**src/rtl/rv_pkg.sv**
```systemverilog
// -----------------------------------------------------------------------------
// rv_pkg
// Shared definitions for the write-back path: datapath widths, buffer depth,
// the write-back request record and the write-port source selector.
// -----------------------------------------------------------------------------
package rv_pkg;

   localparam int unsigned XLEN          = 32;
   localparam int unsigned REG_ADDR_W    = 5;
   localparam int unsigned WB_FIFO_DEPTH = 2;
   localparam int unsigned NUM_REGS      = 1 << REG_ADDR_W;

   // One register-file write: destination register and value.
   typedef struct packed {
      logic [REG_ADDR_W-1:0] rd;
      logic [XLEN-1:0]       data;
   } wb_req_t;

   // Which source drives the write port in a given cycle.
   typedef enum logic [1:0] {
      WB_SRC_NONE   = 2'd0,
      WB_SRC_ALU    = 2'd1,
      WB_SRC_FIFO   = 2'd2,
      WB_SRC_BYPASS = 2'd3
   } wb_src_e;

   // x0 is hard-wired to zero and never written or tracked.
   function automatic logic is_x0(input logic [REG_ADDR_W-1:0] addr);
      return addr == '0;
   endfunction

endpackage

```
**src/rtl/wb_fifo.sv**
```systemverilog
// -----------------------------------------------------------------------------
// wb_fifo
// Small show-ahead FIFO of write-back requests. The head entry is visible
// combinationally whenever the FIFO is non-empty; pop consumes it.
// Push and pop may happen in the same cycle. A push while full or a pop
// while empty is ignored, so entries are never overwritten or reordered.
//
// Ports
//   clk        in   clock (rising edge)
//   rst_n      in   synchronous active-low reset, empties the FIFO
//   push       in   write push_data at the tail
//   push_data  in   request to store
//   pop        in   discard the head entry
//   head       out  oldest entry (valid while empty=0)
//   full       out  DEPTH entries stored
//   empty      out  no entries stored
// -----------------------------------------------------------------------------
module wb_fifo
   import rv_pkg::*;
#(
   parameter int unsigned DEPTH = WB_FIFO_DEPTH
) (
   input  logic    clk,
   input  logic    rst_n,
   input  logic    push,
   input  wb_req_t push_data,
   input  logic    pop,
   output wb_req_t head,
   output logic    full,
   output logic    empty
);

   localparam int unsigned PTR_W = (DEPTH > 1) ? $clog2(DEPTH) : 1;
   localparam int unsigned CNT_W = $clog2(DEPTH + 1);

   wb_req_t          mem [DEPTH];
   logic [PTR_W-1:0] wr_ptr;
   logic [PTR_W-1:0] rd_ptr;
   logic [CNT_W-1:0] count;
   logic             push_ok;
   logic             pop_ok;

   // Pointers wrap explicitly so non-power-of-two depths also work.
   function automatic logic [PTR_W-1:0] ptr_inc(input logic [PTR_W-1:0] ptr);
      if (ptr == PTR_W'(DEPTH - 1))
         return '0;
      return ptr + 1'b1;
   endfunction

   assign full    = (count == CNT_W'(DEPTH));
   assign empty   = (count == '0);
   assign push_ok = push & ~full;
   assign pop_ok  = pop & ~empty;
   assign head    = mem[rd_ptr];

   always_ff @(posedge clk) begin
      if (!rst_n) begin
         wr_ptr <= '0;
         rd_ptr <= '0;
         count  <= '0;
      end else begin
         if (push_ok)
            wr_ptr <= ptr_inc(wr_ptr);
         if (pop_ok)
            rd_ptr <= ptr_inc(rd_ptr);
         case ({push_ok, pop_ok})
            2'b10:   count <= count + 1'b1;
            2'b01:   count <= count - 1'b1;
            default: count <= count;
         endcase
      end
   end

   // Storage needs no reset: an entry is only read after it has been pushed.
   always_ff @(posedge clk) begin
      if (push_ok)
         mem[wr_ptr] <= push_data;
   end

endmodule

```
**src/rtl/rf_wb_ctrl.sv**
```systemverilog
// -----------------------------------------------------------------------------
// rf_wb_ctrl
// Register-file write-back arbiter with a pending-write scoreboard.
// The ALU result always wins the single write port. LSU results are
// handshaked into a small FIFO and drained in order whenever the ALU is
// idle; with the FIFO empty an accepted LSU result bypasses straight to
// the port. Writes to x0 are dropped but still consume their source.
// A per-register pending bit is set when a long-latency op issues and
// cleared once its LSU write has been presented on the write port.
//
// Ports
//   i_clk, i_rst_n                     clock, synchronous active-low reset
//   i_alu_valid/i_alu_rd/i_alu_data    single-cycle ALU result, no stall
//   i_lsu_valid/i_lsu_rd/i_lsu_data    LSU result, accepted when o_lsu_ready
//   o_lsu_ready                        FIFO has room
//   i_issue_valid/i_issue_rd           long-latency op issued, rd pending
//   i_rs1_addr/i_rs2_addr              operand addresses to check
//   o_rs1_busy/o_rs2_busy              operand has a pending write
//   o_rd_wren/o_rd_addr/o_rd_data      registered register-file write port
// -----------------------------------------------------------------------------
module rf_wb_ctrl
   import rv_pkg::*;
(
   input  logic                  i_clk,
   input  logic                  i_rst_n,
   input  logic                  i_alu_valid,
   input  logic [REG_ADDR_W-1:0] i_alu_rd,
   input  logic [XLEN-1:0]       i_alu_data,
   input  logic                  i_lsu_valid,
   input  logic [REG_ADDR_W-1:0] i_lsu_rd,
   input  logic [XLEN-1:0]       i_lsu_data,
   output logic                  o_lsu_ready,
   input  logic                  i_issue_valid,
   input  logic [REG_ADDR_W-1:0] i_issue_rd,
   input  logic [REG_ADDR_W-1:0] i_rs1_addr,
   input  logic [REG_ADDR_W-1:0] i_rs2_addr,
   output logic                  o_rs1_busy,
   output logic                  o_rs2_busy,
   output logic                  o_rd_wren,
   output logic [REG_ADDR_W-1:0] o_rd_addr,
   output logic [XLEN-1:0]       o_rd_data
);

   wb_req_t               fifo_head;
   wb_req_t               lsu_req;
   wb_req_t               sel;
   wb_src_e               src;
   logic                  fifo_full;
   logic                  fifo_empty;
   logic                  fifo_push;
   logic                  fifo_pop;
   logic                  lsu_fire;
   logic                  wr_en;
   logic                  wr_from_lsu;
   logic                  rd_is_lsu;
   logic [NUM_REGS-1:0]   pending;
   logic [NUM_REGS-1:0]   pending_nxt;

   assign lsu_req = '{rd: i_lsu_rd, data: i_lsu_data};

   // Ready depends only on the registered fill level (and reset), never on
   // this cycle's valids, so a full FIFO refuses even when it is popping.
   assign o_lsu_ready = i_rst_n & ~fifo_full;
   assign lsu_fire    = i_lsu_valid & o_lsu_ready;

   wb_fifo #(
      .DEPTH (WB_FIFO_DEPTH)
   ) u_wb_fifo (
      .clk       (i_clk),
      .rst_n     (i_rst_n),
      .push      (fifo_push),
      .push_data (lsu_req),
      .pop       (fifo_pop),
      .head      (fifo_head),
      .full      (fifo_full),
      .empty     (fifo_empty)
   );

   // Source selection. Buffered entries are older than a new LSU result, so
   // the new result is only bypassed when nothing is waiting in the FIFO.
   always_comb begin
      src       = WB_SRC_NONE;
      sel       = '0;
      fifo_push = 1'b0;
      fifo_pop  = 1'b0;
      if (i_alu_valid) begin
         src       = WB_SRC_ALU;
         sel       = '{rd: i_alu_rd, data: i_alu_data};
         fifo_push = lsu_fire;
      end else if (!fifo_empty) begin
         src       = WB_SRC_FIFO;
         sel       = fifo_head;
         fifo_pop  = 1'b1;
         fifo_push = lsu_fire;
      end else if (lsu_fire) begin
         src       = WB_SRC_BYPASS;
         sel       = lsu_req;
      end
   end

   assign wr_en       = (src != WB_SRC_NONE) && !is_x0(sel.rd);
   assign wr_from_lsu = (src == WB_SRC_FIFO) || (src == WB_SRC_BYPASS);

   // Address and data only move on a real write so they hold otherwise.
   always_ff @(posedge i_clk) begin
      if (!i_rst_n) begin
         o_rd_wren <= 1'b0;
         o_rd_addr <= '0;
         o_rd_data <= '0;
         rd_is_lsu <= 1'b0;
      end else begin
         o_rd_wren <= wr_en;
         rd_is_lsu <= wr_en & wr_from_lsu;
         if (wr_en) begin
            o_rd_addr <= sel.rd;
            o_rd_data <= sel.data;
         end
      end
   end

   // Clear is taken from the registered port so the bit drops only after the
   // write is visible; a same-cycle issue to that rd is applied last and wins.
   always_comb begin
      pending_nxt = pending;
      if (rd_is_lsu)
         pending_nxt[o_rd_addr] = 1'b0;
      if (i_issue_valid && !is_x0(i_issue_rd))
         pending_nxt[i_issue_rd] = 1'b1;
   end

   always_ff @(posedge i_clk) begin
      if (!i_rst_n)
         pending <= '0;
      else
         pending <= pending_nxt;
   end

   assign o_rs1_busy = !is_x0(i_rs1_addr) && pending[i_rs1_addr];
   assign o_rs2_busy = !is_x0(i_rs2_addr) && pending[i_rs2_addr];

endmodule
```
**config.mk**
```make
export PLATFORM = ihp-sg13g2
export DESIGN_NAME = rf_wb_ctrl
export DESIGN_NICKNAME = d
export VERILOG_FILES = /design/src/rtl/rv_pkg.sv /design/src/rtl/wb_fifo.sv /design/src/rtl/rf_wb_ctrl.sv
export SDC_FILE = /design/constraint.sdc
export NUM_CORES = 1
export LEC_CHECK = 0
export ABC_AREA = 1
export BUFFER_PORTS_ARGS = -buffer_cell sg13g2_buf_2
export CORE_MARGIN = 18
export CORE_UTILIZATION = 55
export DETAILED_ROUTE_END_ITERATION = 7
export PLACE_DENSITY = 0.77
export SETUP_SLACK_MARGIN = 0.1
export SYNTH_ARGS = -nofsm -noshare
export SYNTH_HDL_FRONTEND = slang
export SYNTH_HIERARCHICAL = 1
export SYNTH_SLANG_ARGS = --single-unit
```
**constraint.sdc**
```tcl
create_clock -name i_clk -period 1.7 [get_ports i_clk]
set_input_delay 0.34 -clock i_clk [delete_from_list [all_inputs] [get_ports i_clk]]
set_output_delay 0.34 -clock i_clk [all_outputs]
set_load 0.005 [all_outputs]
```
==> run metrics, run 1 <==
die width 204 um; total CTS buffers 49; register area share after synthesis 0.473; via count 7829; flop2flop setup slack 0.18 ns; CTS Buffer Depth 3; Tmin final 1.52 ns; Worst Skew 0.00788 ns; CTS HTree Levels 5; die area 41600 sq um; Via density 5.49; critical path endpoint category flip-flop; Clk pin slew, worst setup/hold paths 0.03 ns; worst min path class in -> reg; maximum clock frequency 657 MHz; post-synthesis average cell area 14.8 sq um; Max-slew headroom 0.820; DRC Markers 0; RSZ-0062 raised after global routing yes; Final nets 1513; most common cell after layout, fill and taps aside nand2_1; core area 27900 sq um; Flop pwr share 0.525; num rows 44; ANT cells 0; failing checks max-fanout violations; Area Overhead vs Synth 25.6%; clock latency on the worst-skew pair 0.37 ns; Yosys reg bits 150; CTS sink count 150; PortBufs 134; VDD IR-drop max 8350 uV; Ys Warns 4; CP Data Required Time 1.95 ns; Net Sw Frac 0.190; Fin. Hold Viols 0; DRT Wirelength 32800 um; maxcap violations 0; Root Driver buf_8; Total Power 11.1 mW; final setup vio count 0; initial DRC count 346; wire length on Metal3 14300 um; max-fanout violation count 1; final hold slack 0.171 ns; CTS tree done; Metal4 WL 977 um; ratio of cells with drive above 1 in the final layout 0.189; fillcell total 1371; Yosys cell types 29; placer congestion estimate 0.543; fin crit share 0.896; Logic pwr share 0.111; Metal2 Routed Length 17500 um; Slew @ Worst Pin 0.452 ns; Worst Path Arrival 1.77 ns; crit path kind reg -> reg; worst flop-to-flop path endpoint o_rd_data[5]; Initial Utilization 0.558; first-pass GRT wire length 51200 um; Post-Place Cell Area 17900 sq um; FF-to-FF path depth 17; Final Instance Area 19500 sq um; clock share of power 0.364; status finished with violations; gr ovfl total 0; tap cells 0; hold_buf cts 0; Net Switching 2.10 mW; post-DP HPWL 26300 um; overall routing resource usage 0.106; Worst setup SP type flip-flop; dpl ws 0.0259 ns; commonest non-fill, non-tap cells in the layout 153 x nand2_1, 150 x buf_2, 150 x tiehi, 149 x dfrbpq_1, 120 x inv_1; Pint 8.98 mW; reg2reg start u_wb_fifo/count[0]; post-route ant nets 0; PwrDens 568 nW/um^2; number of global-route vias before repair 7951; setup ws final 0.177 ns; final slew viol count 0; Sum Neg Setup Slack 0 ns; Worst setup startpoint u_wb_fifo/count[0]; Vert. Die Dim 204 um; WL/cell 23.0 um; DR pass1 iterations 5; initial antenna violation count 0; largest net degree at the start of global routing 17; CP endpoint o_rd_data[5]; I/O pin cnt 135; leakage 641 nW; largest fanout on the critical path 8; Mapped Area 15500 sq um; Mapped Cells 1053
-- what timing repair did --
| action | in CTS | in global routing |
|---|---|---|
| endpoints found under the hold margin | 0 | 0 |
| gates resized for setup | 3 | 19 |
| endpoints found under the setup margin | 37 | 94 |
| pin swaps | 0 | 0 |
| setup buffers | 0 | 2 |
-- critical path: stages (launching register included) --
cell and delay (ns):
dfrbpq_1 0.21, inv_2 0.06, nand2_2 0.06, inv_1 0.07, inv_1 0.04, nand3_1 0.04, buf_4 0.10, buf_1 0.08
nor2_2 0.04, nor2_2 0.10, nand2_2 0.07, nor2_2 0.08, nand2_2 0.08, buf_4 0.11, buf_1 0.10, nand2_1 0.05
nand2_1 0.06, nor2b_1 0.06
-- metal layers --
metal	part of all wire	global-route usage	vias up
Metal1	-	-	4189
Metal2	0.53	0.266	3457
Metal3	0.44	0.167	183
Metal4	0.030	0.000966	0
Metal5	0	0	-
-- cells by family after synthesis --
kind of cell              count (synthesis)  synth area share
DFF                                     150             0.473
muxes                                    37            0.0432
AOI/OAI and AO/OA                       237             0.151
other                                     2          0.000934
and+or+nand+nor                         441             0.240
buffers and inverters                   184            0.0907
xor gates and xnor gates                  2           0.00187
-- area by class of cell --
class	count	area (sq um)	share of cell area
flip-flops and latches	150	7350	0.377
repair buffers	234	2090	0.107
inverters	117	653	0.0335
clock buffers	49	1500	0.0771
multi-input cells	717	6780	0.347
clock inverters	10	54.4	0.00279
tie cells	150	1090	0.0558
-- flip-flops by register name, summed over array words and instances (netlist names), named ones only --
| register | flops |
|---|---|
| u_wb_fifo/rd_ptr | 1 |
| o_rd_wren | 1 |
| u_wb_fifo/count | 2 |
| o_rd_addr | 5 |
| u_wb_fifo/mem | 74 |
| o_rd_data | 32 |
| rd_is_lsu | 1 |
| u_wb_fifo/wr_ptr | 1 |
| pending | 32 |
-- power by group through the flow --
stage | clock [mW] | combinational, mW | sequential [mW]
after floorplan | 0 | 0.855 | 5.78
after global placement | 0 | 1.15 | 5.84
after CTS | 4.06 | 1.21 | 5.82
after detailed placement | 0 | 1.20 | 5.85
final | 4.03 | 1.23 | 5.82
after global routing | 4.23 | 1.38 | 5.87
-- metrics by stage --
stage | util | instances
floorplan | - | 1201
global placement | 0.641 | 1366
detailed placement | 0.641 | 1366
CTS | 0.698 | 1425
global route | 0.701 | 1427
finish | 0.701 | 1427
-- how the worst min path moves through the flow --
stage / startpoint / endpoint / slack (ns) / depth (start not counted)
2_1_floorplan: u_wb_fifo/mem[0][0] / u_wb_fifo/mem[0][0] / 0.27 / 2
3_3_place_gp: u_wb_fifo/mem[0][17] / u_wb_fifo/mem[0][17] / 0.28 / 2
3_5_place_dp: u_wb_fifo/mem[0][6] / u_wb_fifo/mem[0][6] / 0.28 / 2
4_1_cts: i_lsu_data[18] / u_wb_fifo/mem[1][18] / 0.15 / 3
5_1_grt: i_lsu_data[2] / u_wb_fifo/mem[1][2] / 0.15 / 3
6_report: i_lsu_data[18] / u_wb_fifo/mem[1][18] / 0.17 / 3
-- synth_stat cells --
cell / count / area, sq um
nor3_1: 15 / 136
a21oi_2: 1 / 14.5
buf_2: 14 / 127
mux2_1: 37 / 671
inv_4: 1 / 10.9
buf_8: 9 / 212
nand3_1: 52 / 472
nand4_1: 1 / 10.9
inv_1: 112 / 610
inv_2: 4 / 29.0
nand2b_1: 5 / 45.4
nand2_2: 36 / 392
tiehi: 2 / 14.5
o21ai_1: 97 / 880
nand2_1: 153 / 1110
a21oi_1: 100 / 907
and2_1: 64 / 581
buf_4: 14 / 203
buf_1: 30 / 218
nand3b_1: 6 / 76.2
nor2b_1: 33 / 299
xor2_1: 2 / 29.0
nor2b_2: 3 / 38.1
nor4_1: 4 / 43.5
a221oi_1: 32 / 464
nor2_2: 5 / 54.4
dfrbpq_1: 150 / 7350
nor2_1: 64 / 464
a22oi_1: 7 / 75.9
No activity file was read; power rests on OpenSTA's default activity.
==> run 2, diff against run 1 <==
--- a/config.mk
+++ b/config.mk
@@ -5,7 +5,6 @@
 export SDC_FILE = /design/constraint.sdc
 export NUM_CORES = 1
 export LEC_CHECK = 0
-export ABC_AREA = 1
 export BUFFER_PORTS_ARGS = -buffer_cell sg13g2_buf_2
 export CORE_MARGIN = 18
 export CORE_UTILIZATION = 55
==> run metrics, run 2 <==
Yosys cell types 34 (+17%); overall routing resource usage 0.0992 (-0.00629); Clk pin slew, worst setup/hold paths 0.03 ns (about the same); VDD IR-drop max 8480 uV (+1.5%); Max-slew headroom 0.831 (+0.0114); flop2flop setup slack 0.21 ns (+0.03 ns); Sum Neg Setup Slack 0 ns (unchanged); Worst setup startpoint pending[23]; core area 26600 sq um (-4.5%); CTS sink count 149 (-0.67%); Largest register FFs 74 (unchanged); commonest non-fill, non-tap cells in the layout 150 x buf_2, 149 x tiehi, 147 x dfrbpq_1, 141 x mux2_1, 65 x nor2_1; Worst Skew 0.0125 ns (+0.00465 ns); post-DP HPWL 22500 um (-14%); final slew viol count 0 (unchanged); num rows 43 (-2.3%); maximum clock frequency 654 MHz (-0.48%); Largest Register u_wb_fifo/mem; crit path cell chain mux4_1, mux4_1, mux2_1, buf_2; final non-filler cell total 1083 (-24%); first-pass GRT wire length 45600 um (-11%); final hold slack 0.176 ns (+0.00579 ns); final setup vio count 0 (unchanged); Slew @ Worst Pin 0.424 ns (-0.0285 ns); DRT Wirelength 29600 um (-9.8%); Yosys reg bits 149 (-0.67%); tap cells 0 (unchanged); clock latency on the worst-skew pair 0.37 ns (about the same); CP max stage cell mux4_1; CTS Buffer Depth 3 (unchanged); Regs by FF count u_wb_fifo/mem (74), o_rd_data (32), pending (31); Area Overhead vs Synth 24.8%; register area share after synthesis 0.492 (+0.0189); Ys Warns 4 (unchanged); post-route ant nets 0 (unchanged); prevailing post-synth register cell dfrbpq_1; PortBufs 134 (unchanged); maxcap violations 0 (unchanged); fin crit share 0.900 (+0.00430); gr ovfl total 0 (unchanged); crit path kind reg -> out; main combinational cell family by area after synthesis multiplexers; worst flop-to-flop path endpoint o_rd_data[9]; Post-Place Cells 1023 (-25%); CTS HTree Levels 5 (unchanged); Tmin final 1.53 ns (+0.00731 ns); post-synthesis average cell area 20.7 sq um (+40%); DRC Markers 0 (unchanged); Worst setup SP type flip-flop; ANT cells 0 (unchanged); initial DRC count 346 (unchanged); cell with the most instances after synthesis dfrbpq_1; Fin. Hold Viols 0 (unchanged); most common cell after layout, fill and taps aside buf_2; WL/cell 27.3 um (+19%); failing checks max-fanout violations; total CTS buffers 49 (unchanged); # Post-CTS Setup Buffers 0 (unchanged); Mapped Area 14800 sq um (-4.5%); max-fanout violation count 1 (unchanged); number of global-route vias before repair 6815 (-14%); setup ws final 0.170 ns (-0.00731 ns); placer congestion estimate 0.545 (+0.33%); FF-to-FF path depth 6 (-11); Area contributors post-synth dfrbpq_1 49%, mux2_1 17%, mux4_1 4.4%, a221oi_1 3.2%, nor2_1 3.2%; largest net degree at the start of global routing 17 (unchanged); CTS tree done; post-synthesis simple-gate area fraction 0.136 (-0.104); die width 200 um (-1.9%); mux contribution to synthesized area 0.225 (+0.182); fillcell total 1235 (-9.9%); Via density 5.79 (+5.6%); Initial Utilization 0.558 (about the same); XOR/XNOR share of the synthesized area 0.000978 (-0.000890); Final nets 1168 (-23%); status finished with violations; I/O pin cnt 135 (unchanged); Vert. Die Dim 200 um (-1.9%); via count 6272 (-20%); post-synthesis compound-gate area fraction 0.0786 (-0.0722); Mapped Cells 718 (-32%); Final Instance Area 18500 sq um (-5.1%); largest fanout on the critical path 3 (-5); CP endpoint o_rs1_busy; Yosys top cell area share 0.492 (+0.0189); leakage 631 nW (-1.6%); PwrDens 587 nW/um^2 (+3.4%); critical path endpoint category primary output; Root Driver buf_8; worst min path class in -> reg; Worst Path Arrival 1.19 ns (-0.58 ns); Commonest cells post-synth 149 x dfrbpq_1, 141 x mux2_1, 66 x nor2_1, 40 x and2_1; Max stage delay on crit path 0.22 ns (about the same); die area 40100 sq um (-3.7%); DR pass1 iterations 4 (-1); dpl ws 0.0869 ns (+0.0610 ns); most used cell, CP mux4_1; RSZ-0062 raised after global routing no; initial antenna violation count 0 (unchanged); Synth area leader dfrbpq_1; CP Data Required Time 1.36 ns (-0.59 ns); ratio of cells with drive above 1 in the final layout 0.217 (+0.0278); Post-Place Cell Area 16900 sq um (-5.3%)
## run 2: changes by cell type after synthesis, moves of 9 or more
cell	change
inv_1	-101
buf_16	+10
nand2_2	-36
nand3_1	-46
mux2_1	+104
a21oi_1	-69
mux4_1	+17
buf_4	-13
o21ai_1	-76
nor2b_1	-26
and2_1	-24
nor3_1	+19
nand2_1	-124
or2_1	+9
## run 2: layout make-up
class,instances,area (sq um),area share
inverters,12,68.9,0.00372
tie cells,149,1080,0.0584
repair buffers,217,1950,0.105
multi-input cells,496,6560,0.354
clock buffers,49,1500,0.0812
clock inverters,11,59.9,0.00323
flip-flops and latches,149,7300,0.394
## run 2: cells by family (layout without fill, tap and decap cells)
logic type             after synthesis  in the layout
AND/OR/NAND/NOR                    226            226
multiplexers                       165            165
flip-flops                         149            149
AO/OA/AOI/OAI                      104            104
buffers and inverters               71            289
other                                2            149
XOR/XNOR                             1              1
## run 2: worst min path at each step
stage | start | endpoint | slack, ns | cells after the start
after CTS | i_lsu_data[28] | u_wb_fifo/mem[1][28] | 0.15 | 2
after detailed placement | u_wb_fifo/mem[0][0] | u_wb_fifo/mem[0][0] | 0.31 | 1
after global placement | u_wb_fifo/mem[1][6] | u_wb_fifo/mem[1][6] | 0.31 | 1
final | i_lsu_data[28] | u_wb_fifo/mem[0][28] | 0.18 | 2
after global routing | i_lsu_rd[0] | u_wb_fifo/mem[1][32] | 0.13 | 2
after floorplan | pending[1] | pending[1] | 0.29 | 2
## run 2: critical path, delay by kind of cell, from the launching register on
kind                   cells  cell delay (ns)
buffers and inverters      1             0.08
multiplexers               3             0.54
flip-flops                 1             0.21
## run 2: what timing repair did
item | CTS | global route
gates resized for setup | 6 | 7
endpoints found under the setup margin | 8 | 37
pin swaps | 0 | 2
hold buffers | 0 | 0
## run 2: where the power goes
group / internal [mW] / total (mW) / switching (mW)
Sequential: 5.49 / 5.69 / 0.197
Clock: 2.81 / 4.05 / 1.24
Combinational: 0.681 / 1.14 / 0.459
Total: 8.98 / 10.9 / 1.89
## run 2: layer usage
layer	up-vias	GRT usage	wire, um
Metal1	3298	-	-
Metal2	2862	0.242	15800
Metal3	112	0.162	13300
Metal4	0	0.000553	539
Metal5	-	0	0
## run 2: metrics by stage
stage / power (mW) / utilization
finish: 10.9 / 0.696
global route: 11.2 / 0.696
CTS: 10.9 / 0.695
detailed placement: 6.84 / 0.636
global placement: 6.81 / 0.636
floorplan: 6.51 / -
==> run 3, diff against run 2 <==
--- a/config.mk
+++ b/config.mk
@@ -6,6 +6,7 @@
 export NUM_CORES = 1
 export LEC_CHECK = 0
 export BUFFER_PORTS_ARGS = -buffer_cell sg13g2_buf_2
+export CORE_ASPECT_RATIO = 0.7
 export CORE_MARGIN = 18
 export CORE_UTILIZATION = 55
 export DETAILED_ROUTE_END_ITERATION = 7
==> run metrics, run 3 (synthesized netlist as in run 2, its figures left out) <==
status finished with violations; failing checks max-fanout violations; most common cell after layout, fill and taps aside tiehi; Worst Path Arrival 1.23 ns (+0.04 ns); via count 6290 (+0.29%); leakage 631 nW (about the same); Largest Register u_wb_fifo/mem; critical path endpoint category primary output; CP endpoint o_rs2_busy; initial DRC count 295 (-15%); overall routing resource usage 0.0980 (-0.00121); Final Instance Area 18700 sq um (+0.67%); post-DP HPWL 23100 um (+2.6%); die area 40300 sq um (+0.47%); DR pass1 iterations 5 (+1); Area Overhead vs Synth 25.7%; Sum Neg Setup Slack 0 ns (unchanged); gr ovfl total 0 (unchanged); commonest non-fill, non-tap cells in the layout 149 x tiehi, 148 x buf_2, 141 x mux2_1, 138 x dfrbpq_1, 68 x buf_1; Largest register FFs 74 (unchanged); Tmin final 1.57 ns (+0.0382 ns); worst flop-to-flop path endpoint o_rd_data[19]; first-pass GRT wire length 46200 um (+1.2%); die width 232 um (+16%); maximum clock frequency 638 MHz (-2.4%); VDD IR-drop max 8210 uV (-3.2%); post-route ant nets 0 (unchanged); Post-Place Cell Area 17000 sq um (+0.41%); Initial Utilization 0.557 (-0.000950); PwrDens 583 nW/um^2 (-0.63%); Via density 5.76 (-0.54%); CTS sink count 149 (unchanged); fin crit share 0.923 (+0.0225); hold_buf cts 0 (unchanged); DRT Wirelength 29900 um (+0.86%); largest net degree at the start of global routing 17 (unchanged); ratio of cells with drive above 1 in the final layout 0.221 (+0.00371); final slew viol count 0 (unchanged); Clk pin slew, worst setup/hold paths 0.03 ns (about the same); Worst setup startpoint i_rs2_addr[0]; clock latency on the worst-skew pair 0.37 ns (about the same); I/O pin cnt 135 (unchanged); CTS Buffer Depth 3 (unchanged); Regs by FF count u_wb_fifo/mem (74), o_rd_data (32), pending (31); largest fanout on the critical path 6 (+3); Worst Skew 0.00851 ns (-0.00402 ns); WL/cell 27.3 um (about the same); Vert. Die Dim 173 um (-13%); PortBufs 134 (unchanged); crit path kind in -> out; Worst setup SP type input pin; max-fanout violation count 1 (unchanged); core area 26600 sq um (+0.17%); DRC Markers 0 (unchanged); flop2flop setup slack 0.16 ns (-0.05 ns); worst min path class in -> reg; tap cells 0 (unchanged); Final nets 1177 (+0.77%); RSZ-0062 raised after global routing yes; num rows 36 (-16%); number of global-route vias before repair 6817 (+0.029%); reg2reg start u_wb_fifo/count[0]; Slew @ Worst Pin 0.427 ns (+0.00301 ns); initial antenna violation count 0 (unchanged); total CTS buffers 49 (unchanged); FF-to-FF path depth 10 (+4); placer congestion estimate 0.531 (-2.6%); maxcap violations 0 (unchanged); Max-slew headroom 0.830 (-0.00120); ANT cells 0 (unchanged); CTS tree done; Root Driver buf_8; CTS HTree Levels 5 (unchanged); final setup vio count 0 (unchanged); CP Data Required Time 1.36 ns (about the same); Fin. Hold Viols 0 (unchanged)
==> run 3: cell types whose count changed in the layout (fill, tap and decap cells not counted), moves of 2 or more <==
cell	previous run	this run
buf_2	150	148
buf_8	37	42
dfrbpq_2	2	11
dfrbpq_1	147	138
buf_1	58	68
buf_4	5	1
==> run 3: worst min path at each step <==
stage	endpoint	slack, ns	cells past startpoint	from
4_1_cts	u_wb_fifo/mem[1][14]	0.16	2	i_lsu_data[14]
6_report	u_wb_fifo/mem[1][14]	0.18	2	i_lsu_data[14]
2_1_floorplan	pending[1]	0.29	2	pending[1]
5_1_grt	u_wb_fifo/mem[1][14]	0.16	2	i_lsu_data[14]
3_3_place_gp	pending[6]	0.31	2	pending[6]
3_5_place_dp	u_wb_fifo/mem[0][18]	0.31	1	u_wb_fifo/mem[0][18]
==> run 3: timing repair <==
| action | CTS | global route |
|---|---|---|
| setup buffers | 2 | 8 |
| setup endpoints to repair | 28 | 66 |
| pin swaps | 0 | 4 |
| hold endpoints to repair | 0 | 0 |
| resized for setup | 1 | 14 |
==> run 3: cell type report <==
type,count,area (sq um)
fill,1222,8000
sequential,149,7320
multi-input combinational,496,6560
timing repair buffer,226,2060
clock buffer,49,1500
tie,149,1080
inverter,12,67.1
clock inverter,11,59.9
==> run 3: power breakdown <==
| part | total (mW) | switching (mW) | internal [mW] |
|---|---|---|---|
| logic | 1.16 | 0.463 | 0.692 |
| registers | 5.70 | 0.203 | 5.49 |
| clock network | 4.02 | 1.22 | 2.81 |
| total | 10.9 | 1.88 | 8.99 |
==> run 3: layer usage <==
metal,wire length (um),part of all wire,GRT usage,up-vias
Metal5,0,0,0,-
Metal1,-,-,-,3321
Metal4,542,0.018,0.000325,0
Metal2,15700,0.53,0.241,2855
Metal3,13600,0.45,0.160,114
==> run 3: metrics by stage <==
step / hold WS, ns / worst slack [ns] / total power, mW / instances / utilization
floorplan: 0.290 / 0.140 / 6.51 / 865 / -
global placement: 0.307 / 0.102 / 6.83 / 1022 / 0.637
detailed placement: 0.309 / 0.0393 / 6.86 / 1022 / 0.637
CTS: 0.156 / 0.108 / 10.9 / 1084 / 0.697
global route: 0.156 / 0.0522 / 11.3 / 1092 / 0.700
finish: 0.179 / 0.132 / 10.9 / 1092 / 0.700
==> run 3: worst max-delay path: stages <==
cell and delay (ns):
buf_2 0.14, buf_1 0.16, mux4_1 0.16, o21ai_1 0.14, a21oi_1 0.09, mux2_1 0.12, buf_2 0.08
